--- src/rtl/id_hazard_forward_unit_if.sv ---
// Bundle between the ID stage / downstream pipeline stages and the
// hazard/forward unit. The pipeline side drives the master modport, the
// unit uses the slave modport.
interface id_hazard_forward_unit_if #(
  parameter int NUM_SRC    = 2,
  parameter int NUM_STAGES = 3,
  parameter int AW         = 5,
  parameter int CNT_W      = 32
);
  localparam int SELW = $clog2(NUM_STAGES + 1);

  logic                       id_valid;
  logic [NUM_SRC*AW-1:0]      id_src_addr;
  logic [NUM_SRC-1:0]         id_src_used;
  logic [NUM_STAGES-1:0]      stg_wr_en;
  logic [NUM_STAGES*AW-1:0]   stg_wr_addr;
  logic [NUM_STAGES-1:0]      stg_rdy;
  logic [NUM_SRC*SELW-1:0]    fwd_sel;
  logic                       stall;
  logic                       bubble;
  logic                       hazard_err;
  logic [CNT_W-1:0]           stall_total;

  modport master (
    output id_valid, id_src_addr, id_src_used, stg_wr_en, stg_wr_addr, stg_rdy,
    input  fwd_sel, stall, bubble, hazard_err, stall_total
  );

  modport slave (
    input  id_valid, id_src_addr, id_src_used, stg_wr_en, stg_wr_addr, stg_rdy,
    output fwd_sel, stall, bubble, hazard_err, stall_total
  );
endinterface

--- src/rtl/id_hazard_forward_unit.sv ---
// ID-stage forwarding and stall controller. For every source operand the
// youngest in-flight writer of the same register is selected; if that writer
// cannot forward yet, ID stalls. Stall episodes are tracked by a RUN/STALL
// FSM with a consecutive-stall watchdog and a saturating stall counter.
module id_hazard_forward_unit #(
  parameter int NUM_SRC    = 2,
  parameter int NUM_STAGES = 3,
  parameter int AW         = 5,
  parameter int MAX_STALL  = 4,
  parameter int CNT_W      = 32
) (
  input  logic                    Clk,
  input  logic                    Rst,
  id_hazard_forward_unit_if.slave bus
);
  localparam int SELW = $clog2(NUM_STAGES + 1);
  // run counter only needs to reach MAX_STALL+1 to flag the overrun
  localparam int RUNW = $clog2(MAX_STALL + 2);
  localparam logic [RUNW-1:0] RUN_SAT = RUNW'(MAX_STALL + 1);
  localparam logic [RUNW-1:0] RUN_MAX = RUNW'(MAX_STALL);

  typedef enum logic {ST_RUN, ST_STALL} state_t;

  state_t                  r_state;
  state_t                  w_state_next;
  logic [RUNW-1:0]         r_run_cnt;
  logic [RUNW-1:0]         w_run_next;
  logic                    r_hazard_err;
  logic [CNT_W-1:0]        r_stall_total;
  logic [NUM_SRC*SELW-1:0] w_fwd_sel;
  logic [NUM_SRC-1:0]      w_haz;
  logic                    w_found;
  logic                    w_stall;
  logic                    w_err_set;

  function automatic logic [CNT_W-1:0] sat_inc_total(input logic [CNT_W-1:0] v);
    return (&v) ? v : v + CNT_W'(1);
  endfunction

  function automatic logic [RUNW-1:0] sat_inc_run(input logic [RUNW-1:0] v);
    return (v >= RUN_SAT) ? RUN_SAT : v + RUNW'(1);
  endfunction

  // Per operand: first (youngest) matching writer decides forward vs hazard
  always_comb begin
    w_fwd_sel = '0;
    w_haz     = '0;
    w_found   = 1'b0;
    for (int j = 0; j < NUM_SRC; j++) begin
      w_found = 1'b0;
      for (int i = 0; i < NUM_STAGES; i++) begin
        if (!w_found && bus.id_src_used[j] &&
            (bus.id_src_addr[j*AW +: AW] != '0) && bus.stg_wr_en[i] &&
            (bus.stg_wr_addr[i*AW +: AW] == bus.id_src_addr[j*AW +: AW])) begin
          w_found = 1'b1;
          if (bus.stg_rdy[i]) w_fwd_sel[j*SELW +: SELW] = SELW'(i + 1);
          else                w_haz[j] = 1'b1;
        end
      end
    end
    if (!bus.id_valid || Rst) begin
      w_fwd_sel = '0;
      w_haz     = '0;
    end
  end

  assign w_stall = |w_haz;

  // Next state and consecutive-stall count
  always_comb begin
    w_state_next = r_state;
    w_run_next   = '0;
    case (r_state)
      ST_RUN: begin
        if (w_stall) begin
          w_state_next = ST_STALL;
          w_run_next   = RUNW'(1);
        end
      end
      ST_STALL: begin
        if (w_stall) w_run_next = sat_inc_run(r_run_cnt);
        else         w_state_next = ST_RUN;
      end
      default: w_state_next = ST_RUN;
    endcase
  end

  assign w_err_set = (w_run_next > RUN_MAX);

  // State register, sticky watchdog flag and saturating stall counter
  always_ff @(posedge Clk) begin
    if (Rst) begin
      r_state       <= ST_RUN;
      r_run_cnt     <= '0;
      r_hazard_err  <= 1'b0;
      r_stall_total <= '0;
    end else begin
      r_state   <= w_state_next;
      r_run_cnt <= w_run_next;
      if (w_err_set) r_hazard_err  <= 1'b1;
      if (w_stall)   r_stall_total <= sat_inc_total(r_stall_total);
    end
  end

  assign bus.fwd_sel     = w_fwd_sel;
  assign bus.stall       = w_stall;
  assign bus.bubble      = w_stall;
  assign bus.hazard_err  = r_hazard_err;
  assign bus.stall_total = r_stall_total;
endmodule

--- src/flat_wrapper.sv ---
// flat-port wrapper written by rule: the top's interface ports become plain ports
module id_hazard_forward_unit_flat 
#(
  parameter int NUM_SRC    = 2,
  parameter int NUM_STAGES = 3,
  parameter int AW         = 5,
  parameter int MAX_STALL  = 4,
  parameter int CNT_W      = 32
)
  (Clk, Rst, bus_id_valid, bus_id_src_addr, bus_id_src_used, bus_stg_wr_en, bus_stg_wr_addr, bus_stg_rdy, bus_fwd_sel, bus_stall, bus_bubble, bus_hazard_err, bus_stall_total);
  id_hazard_forward_unit_if #(.NUM_SRC(NUM_SRC), .NUM_STAGES(NUM_STAGES), .AW(AW), .CNT_W(CNT_W)) bus_i ();
  input  logic Clk;
  input  logic Rst;
  input wire logic [$bits(bus_i.id_valid)-1:0] bus_id_valid;
  input wire logic [$bits(bus_i.id_src_addr)-1:0] bus_id_src_addr;
  input wire logic [$bits(bus_i.id_src_used)-1:0] bus_id_src_used;
  input wire logic [$bits(bus_i.stg_wr_en)-1:0] bus_stg_wr_en;
  input wire logic [$bits(bus_i.stg_wr_addr)-1:0] bus_stg_wr_addr;
  input wire logic [$bits(bus_i.stg_rdy)-1:0] bus_stg_rdy;
  output wire logic [$bits(bus_i.fwd_sel)-1:0] bus_fwd_sel;
  output wire logic [$bits(bus_i.stall)-1:0] bus_stall;
  output wire logic [$bits(bus_i.bubble)-1:0] bus_bubble;
  output wire logic [$bits(bus_i.hazard_err)-1:0] bus_hazard_err;
  output wire logic [$bits(bus_i.stall_total)-1:0] bus_stall_total;
  assign bus_i.id_valid = bus_id_valid;
  assign bus_i.id_src_addr = bus_id_src_addr;
  assign bus_i.id_src_used = bus_id_src_used;
  assign bus_i.stg_wr_en = bus_stg_wr_en;
  assign bus_i.stg_wr_addr = bus_stg_wr_addr;
  assign bus_i.stg_rdy = bus_stg_rdy;
  assign bus_fwd_sel = bus_i.fwd_sel;
  assign bus_stall = bus_i.stall;
  assign bus_bubble = bus_i.bubble;
  assign bus_hazard_err = bus_i.hazard_err;
  assign bus_stall_total = bus_i.stall_total;
  id_hazard_forward_unit #(.NUM_SRC(NUM_SRC), .NUM_STAGES(NUM_STAGES), .AW(AW), .MAX_STALL(MAX_STALL), .CNT_W(CNT_W)) u_core (.Clk(Clk), .Rst(Rst), .bus(bus_i));
endmodule
--- config.mk ---
export PLATFORM = asap7
export DESIGN_NAME = id_hazard_forward_unit_flat
export DESIGN_NICKNAME = d
export VERILOG_FILES = /design/src/rtl/id_hazard_forward_unit_if.sv /design/src/rtl/id_hazard_forward_unit.sv /design/src/flat_wrapper.sv
export SDC_FILE = /design/constraint.sdc
export NUM_CORES = 1
export LEC_CHECK = 0
export BUFFER_PORTS_ARGS = -buffer_cell BUFx2_ASAP7_75t_R
export CORE_MARGIN = 2
export CORE_UTILIZATION = 59
export CORNER = BC
export CTS_CLUSTER_DIAMETER = 20
export DETAILED_ROUTE_END_ITERATION = 8
export GPL_ROUTABILITY_DRIVEN = 1
export PLACE_DENSITY = 0.92
export SKIP_CTS_REPAIR_TIMING = 1
export SYNTH_ARGS = -nofsm -noshare
export SYNTH_HDL_FRONTEND = slang
export SYNTH_SLANG_ARGS = --single-unit
--- constraint.sdc ---
# times in ps, capacitances in fF
create_clock -name Clk -period 570 [get_ports Clk]
set_input_delay 114 -clock Clk [delete_from_list [all_inputs] [get_ports Clk]]
set_output_delay 114 -clock Clk [all_outputs]
set_load 1 [all_outputs]
==> results.toml, run 1 <==
[global_routing]
grt-ovfl-total = 0
grt_pass1_wl_microns = 1334
first_global_vias = 2891
grt_use_total = 0.07182
grt_start_max_net_pins = 38

[status]
outcome = "finished, final reports clean"

[sta]
tns_ps = 0
rsz0062_at_grt = "false"
fin_skew_ps = 4.063
slew_viol_final = 0
finalWorstPathRequiredPeriod_ps = 449.0
finalHoldViolations = 0
finalWorstSetupSlack_ps = 121.0
fmax_ghz = 2.227
max_slew.worst_pin.slew_ps = 120.6
relSlewSlack = 0.6232
final-setup-viol-count = 0
period_share = 0.7877

[worst_setup_path]
slowest_delay_ps = 52
r2r-start = "u_core.bus.stall_total[0]"
criticalPathCategory = "in -> out"
start_kind = "primary input"
startpoint = "Rst"
cp_data_arrival_time_ps = 335
crit_path_cell_trace = "BUFx2 -> INVx1 -> NAND2x1 -> NOR2x1 -> OAI21x1 -> AND3x1 -> INVx1 -> BUFx2"
endpoint_kind = "output pin"
cp_max_fo = 26
worstPathRequired_ps = 456
crit_slowest_cell = "INVx1"

[route]
vias = 3048
wl_m2_microns = 293
antenna_left = 0
wirelength_microns = 839
dr_wl_m4_microns = 96
wl_m3_microns = 401
drtIter0Drc = 59
drt-wirelength-per-cell_microns = 1.951
drc = 0
first_pass_iters = 4
via_per_inst = 7.088

[power]
leakage_nw = 28.76
power_density_nw_per_um2 = 4634
seq_power_share = 0.478
p_clk_frac = 0.369
intPower_mw = 0.1548
p_total_mw = 0.2039
ir_drop_v = 0.002330
p_comb_frac = 0.154
power_switching_mw = 0.04898
p_sw_frac = 0.2403

[die]
rows = 28
io_pins = 75
die_h_microns = 11.96
die_w_microns = 11.96
design.core.area_sq_um = 59.60
initial_utilization = 0.6267
design.die.area_sq_um = 142.9

[placement]
place_ws_ps = 122.2
place.gp.congestion = 0.5569
numPortBuffers = 74
hpwl_microns = 692.1

[synth]
synth.net_count = 341
synth_top_area_frac = 0.2888
synth_seq_cells = 37
synth_seq_area_share = 0.2888
ys_warn_count = 1
synth.top_cells.by_count = "INVx1 (55), DFFHQNx1 (37), OAI21x1 (21), OA211x2 (17), XNOR2x2 (16)"
syn_area_per_cell_sq_um = 0.1225
synth_cell_type_count = 40
ys.flop_type = "DFFHQNx1"
yosysMostFrequentCell = "INVx1"
yosys.area.top_type = "DFFHQNx1"
synth.cell_area_sq_um = 37.35
synthArstFlopShare = 0
synth_area_leaders = "DFFHQNx1 (29%), XNOR2x2 (6.9%), OAI21x1 (6.6%), INVx1 (6.4%), OA211x2 (5.3%)"
netlist_instances = 305

[cts]
cts_inserted_buffers = 5
htreeDepth = 2
cts.sinks = 37
clk_transition_reported_paths_ps = 27
cts_tree = "done"
clockRootBuffer = "BUFx2"
clkLatencyLatePin_ps = 40
clk_path_buf_depth = 2

[flow_run]
drv_cap = 0

[min_path]
min_path_type = "reg -> reg"
worstHoldStart = "u_core.bus.hazard_err"

[final_layout]
final_layout_size_suffix_gt1_frac = 0.4572
nNetsFinal = 409
diodes = 0
n_fill_cell = 318
area_growth_syn_to_layout_pct = 17.76
## critical path, delay by kind of cell
family	cells	cell delay (ps)
buffers and inverters	4	136
and+or+nand+nor	3	72
AOI/OAI and AO/OA	1	9
## layout by cell type, fill, tap and decap left out, types with 2 or more instances in the layout
| cell | count |
|---|---|
| OR5x1 | 4 |
| AO21x1 | 10 |
| OA211x2 | 17 |
| OR2x2 | 4 |
| AND5x1 | 4 |
| OR4x2 | 4 |
| DFFHQNx1 | 37 |
| OR3x1 | 12 |
| NOR2x1 | 9 |
| XOR2x2 | 7 |
| OR3x4 | 5 |
| INVx1 | 55 |
| OR4x1 | 11 |
| NOR3x1 | 2 |
| OR2x4 | 2 |
| BUFx2 | 79 |
| AO221x1 | 2 |
| AOI21x1 | 6 |
| NAND2x1 | 6 |
| OR3x2 | 6 |
| AND3x1 | 11 |
| AND2x2 | 8 |
| AOI211x1 | 3 |
| AO222x2 | 2 |
| AND4x1 | 6 |
| OA21x2 | 11 |
| XNOR2x2 | 16 |
| OAI21x1 | 21 |
| AOI22x1 | 2 |
## worst paths after layout
path,to,cells after the start,slack (ps)
setup / recovery,bus_bubble,8,121
hold / removal,u_core.bus.hazard_err,1,38
hold reg to reg,u_core.bus.hazard_err,1,38
setup reg to reg,u_core.bus.stall_total[17],8,273
## routing by layer
metal | share of wire | track usage | up-vias
M3 | 0.48 | 0.1496 | 199
M7 | 0 | 0 | -
M6 | 0 | 0 | 0
M2 | 0.35 | 0.1436 | 1599
M1 | - | - | 1203
M4 | 0.11 | 0.03657 | 47
M5 | 0.057 | 0.01849 | 0
## per-stage QoR
stage | util | instance area (sq um) | instances | hold slack (ps)
final | 0.7380 | 43.99 | 430 | 38.42
after CTS | 0.7380 | 43.99 | 430 | 39.08
after global placement | 0.7214 | 43.00 | 422 | 36.26
after global routing | 0.7380 | 43.99 | 430 | 40.76
after floorplan | - | 37.35 | 305 | 35.34
after detailed placement | 0.7214 | 43.00 | 422 | 38.09
## cells by family (layout without fill, tap and decap cells)
| group | count (synthesis) | after routing | share of synthesized area |
|---|---|---|---|
| buf+inv | 69 | 138 | 0.1038 |
| compound gates | 78 | 78 | 0.2440 |
| flops | 37 | 37 | 0.2888 |
| xor+xnor | 23 | 23 | 0.09875 |
| simple gates | 98 | 98 | 0.2646 |
## state kept, by name, summed over array words and instances, names as in the netlist
signal / cells
u_core.bus.stall_total: 32
u_core.bus.hazard_err: 1
u_core.r_state: 1
u_core.r_run_cnt: 3
## cell type report
| type | count | area (sq um) | area share |
|---|---|---|---|
| Sequential cell | 37 | 10.79 | 0.2453 |
| Inverter | 55 | 2.406 | 0.05469 |
| Tap cell | 56 | 1.633 | 0.03712 |
| Multi-Input combinational cell | 199 | 22.69 | 0.5157 |
| Clock buffer | 7 | 0.9185 | 0.02088 |
| Clock inverter | 1 | 0.07290 | 0.001657 |
| Timing Repair Buffer | 75 | 5.482 | 0.1246 |
## power by group through the flow
stage               registers, mW  clock network, mW  logic, mW
global placement            0.101                  0     0.0307
global route               0.0974             0.0794     0.0325
finish                     0.0973             0.0752     0.0313
CTS                        0.0973             0.0759     0.0311
floorplan                   0.101                  0     0.0215
detailed placement          0.101                  0     0.0311
Note: power is estimated with default switching activity, not from simulation.
==> run 2: changes to the inputs <==
CORE_UTILIZATION = 49   (was 59)
PLACE_DENSITY = 0.82   (was 0.92)
clock period = 390 ps   (was 570 ps; I/O delays follow)
==> run 2 against run 1 <==
Effect of this change:
- sequential power rose by 46%
- routed wire length fell by 1.2%
- sequential cell count unchanged
- clock power is 6.5% higher
- core utilization decreased by 13 points
- count of clock-buffer cells in the layout shrank 1
- global-route usage is 1.1 points lower
- first-iteration DRC count increased by 25%
- non-clock buffer count rose by 2
- critical path type unchanged
==> results.toml, run 2 (synthesis results as in run 1) <==
[status]
outcome = "finished, final reports clean"

[worst_setup_path]
r2r_slack_ps = 94
crit_path_cell_trace = "BUFx2 -> XOR2x2 -> OR4x1 -> OR3x1 -> AND4x1 -> OAI21x1 -> AND3x1 -> INVx1 -> BUFx2"
cp_data_arrival_time_ps = 250
crit_slowest_cell = "OR4x1"
cp_common_cell = "BUFx2"
start_kind = "primary input"
endpoint_kind = "output pin"
critical_path.top_delay_family = "simple AND/OR/NAND/NOR gates"
criticalPathCategory = "in -> out"
rr_worst_depth = 8
r2r-start = "u_core.bus.stall_total[0]"
slowest_delay_ps = 27
cp_max_fo = 5
rr_endpoint = "u_core.bus.stall_total[22]"
path_buf_inv = 3
startpoint = "bus_id_src_addr[5]"
worstPathRequired_ps = 312

[global_routing]
grt_start_max_net_pins = 38
grt_busiest_layer = "M2"
use_m3 = 0.1234
grt_use_m4 = 0.02549
grt.m2_usage = 0.1234
first_global_vias = 2816
grt_use_total = 0.06104
grt_pass1_wl_microns = 1334
grt-ovfl-total = 0

[cts]
clk_transition_reported_paths_ps = 24
cts.sinks = 37
clk_path_buf_depth = 2
clkLatencyLatePin_ps = 38
clockRootBuffer = "BUFx2"
cts_inserted_buffers = 5
htreeDepth = 2
cts_tree = "done"

[sta]
final-setup-viol-count = 0
finalWorstPathRequiredPeriod_ps = 328.2
period_share = 0.8416
fin_skew_ps = 2.917
max_slew.worst_pin.slew_ps = 95.24
slew_viol_final = 0
rsz0062_at_grt = "false"
relSlewSlack = 0.7024
finalWorstSetupSlack_ps = 61.78
hold_ws_ps = 37.37
tns_ps = 0
fmax_ghz = 3.047
finalHoldViolations = 0

[placement]
hpwl_microns = 681.8
place.gp.congestion = 0.5321
placed_cell_area_sq_um = 43.35
dp.cells = 430
numPortBuffers = 74
place_ws_ps = 62.40

[die]
initial_utilization = 0.5165
die_w_microns = 12.73
design.die.area_sq_um = 162.1
die_h_microns = 12.73
design.core.area_sq_um = 72.32
rows = 31
io_pins = 75

[final_layout]
diodes = 0
nNetsFinal = 411
final_layout_size_suffix_gt1_frac = 0.4572
design_area_sq_um = 43.94
regArea_sq_um = 10.79
mostFrequentLayoutCell = "BUFx2"
area_growth_syn_to_layout_pct = 17.64
fin_util = 0.6077
largest_reg_flops = 32
layout.cells.non_filler = 436
multi_input_area_sq_um = 22.69
n_fill_cell = 391
most-common-layout-cells = "BUFx2 (79), INVx1 (55), DFFHQNx1 (37), OAI21x1 (21), OA211x2 (17)"

[route]
first_pass_iters = 4
drtIter0Drc = 74
vias = 2972
wirelength_microns = 829
antenna_left = 0
via_per_inst = 6.817
drt-wirelength-per-cell_microns = 1.901
drc = 0

[min_path]
min_path_type = "reg -> reg"
worstHoldStart = "u_core.bus.hazard_err"
worstHoldEndpoint = "u_core.bus.hazard_err"
min_path_cells = 1

[power]
ir_drop_v = 0.001773
power_density_nw_per_um2 = 6108
p_total_mw = 0.2684
leakage_nw = 28.56

[flow_run]
drv_cap = 0
==> run 2: worst max-delay path by stage <==
stage | to | slack, ps | cells past startpoint
CTS | bus_bubble | 62 | 9
global placement | bus_bubble | 64 | 9
floorplan | bus_stall | 47 | 10
global route | bus_bubble | 57 | 9
detailed placement | bus_bubble | 62 | 9
finish | bus_bubble | 62 | 9
==> run 2: area by class of cell <==
cell class	count	share of cell area
Multi-Input combinational cell	199	0.5163
Sequential cell	37	0.2455
Timing Repair Buffer	77	0.1287
Inverter	55	0.05474
Tap cell	62	0.04114
Clock buffer	6	0.01360
==> run 2: power by group <==
group / internal [mW] / total [mW] / switching, mW
Sequential: 0.142 / 0.142 / 0.000162
Combinational: 0.0256 / 0.0462 / 0.0205
Clock: 0.0347 / 0.0801 / 0.0454
==> run 2: worst register-to-register path: stages, from the launching register on <==
cell and delay, ps:
DFFHQNx1 57, OR5x2 51, OR4x2 43, OR3x2 38
NOR2x2 24, OR2x6 26, OR3x2 17, OR3x1 17
AND3x1 19
==> run 2: layer usage <==
layer / wire (microns) / part of all wire
M2: 303 / 0.37
M3: 394 / 0.48
M4: 84 / 0.10
M5: 46 / 0.055
M6: 0 / 0
M7: 0 / 0
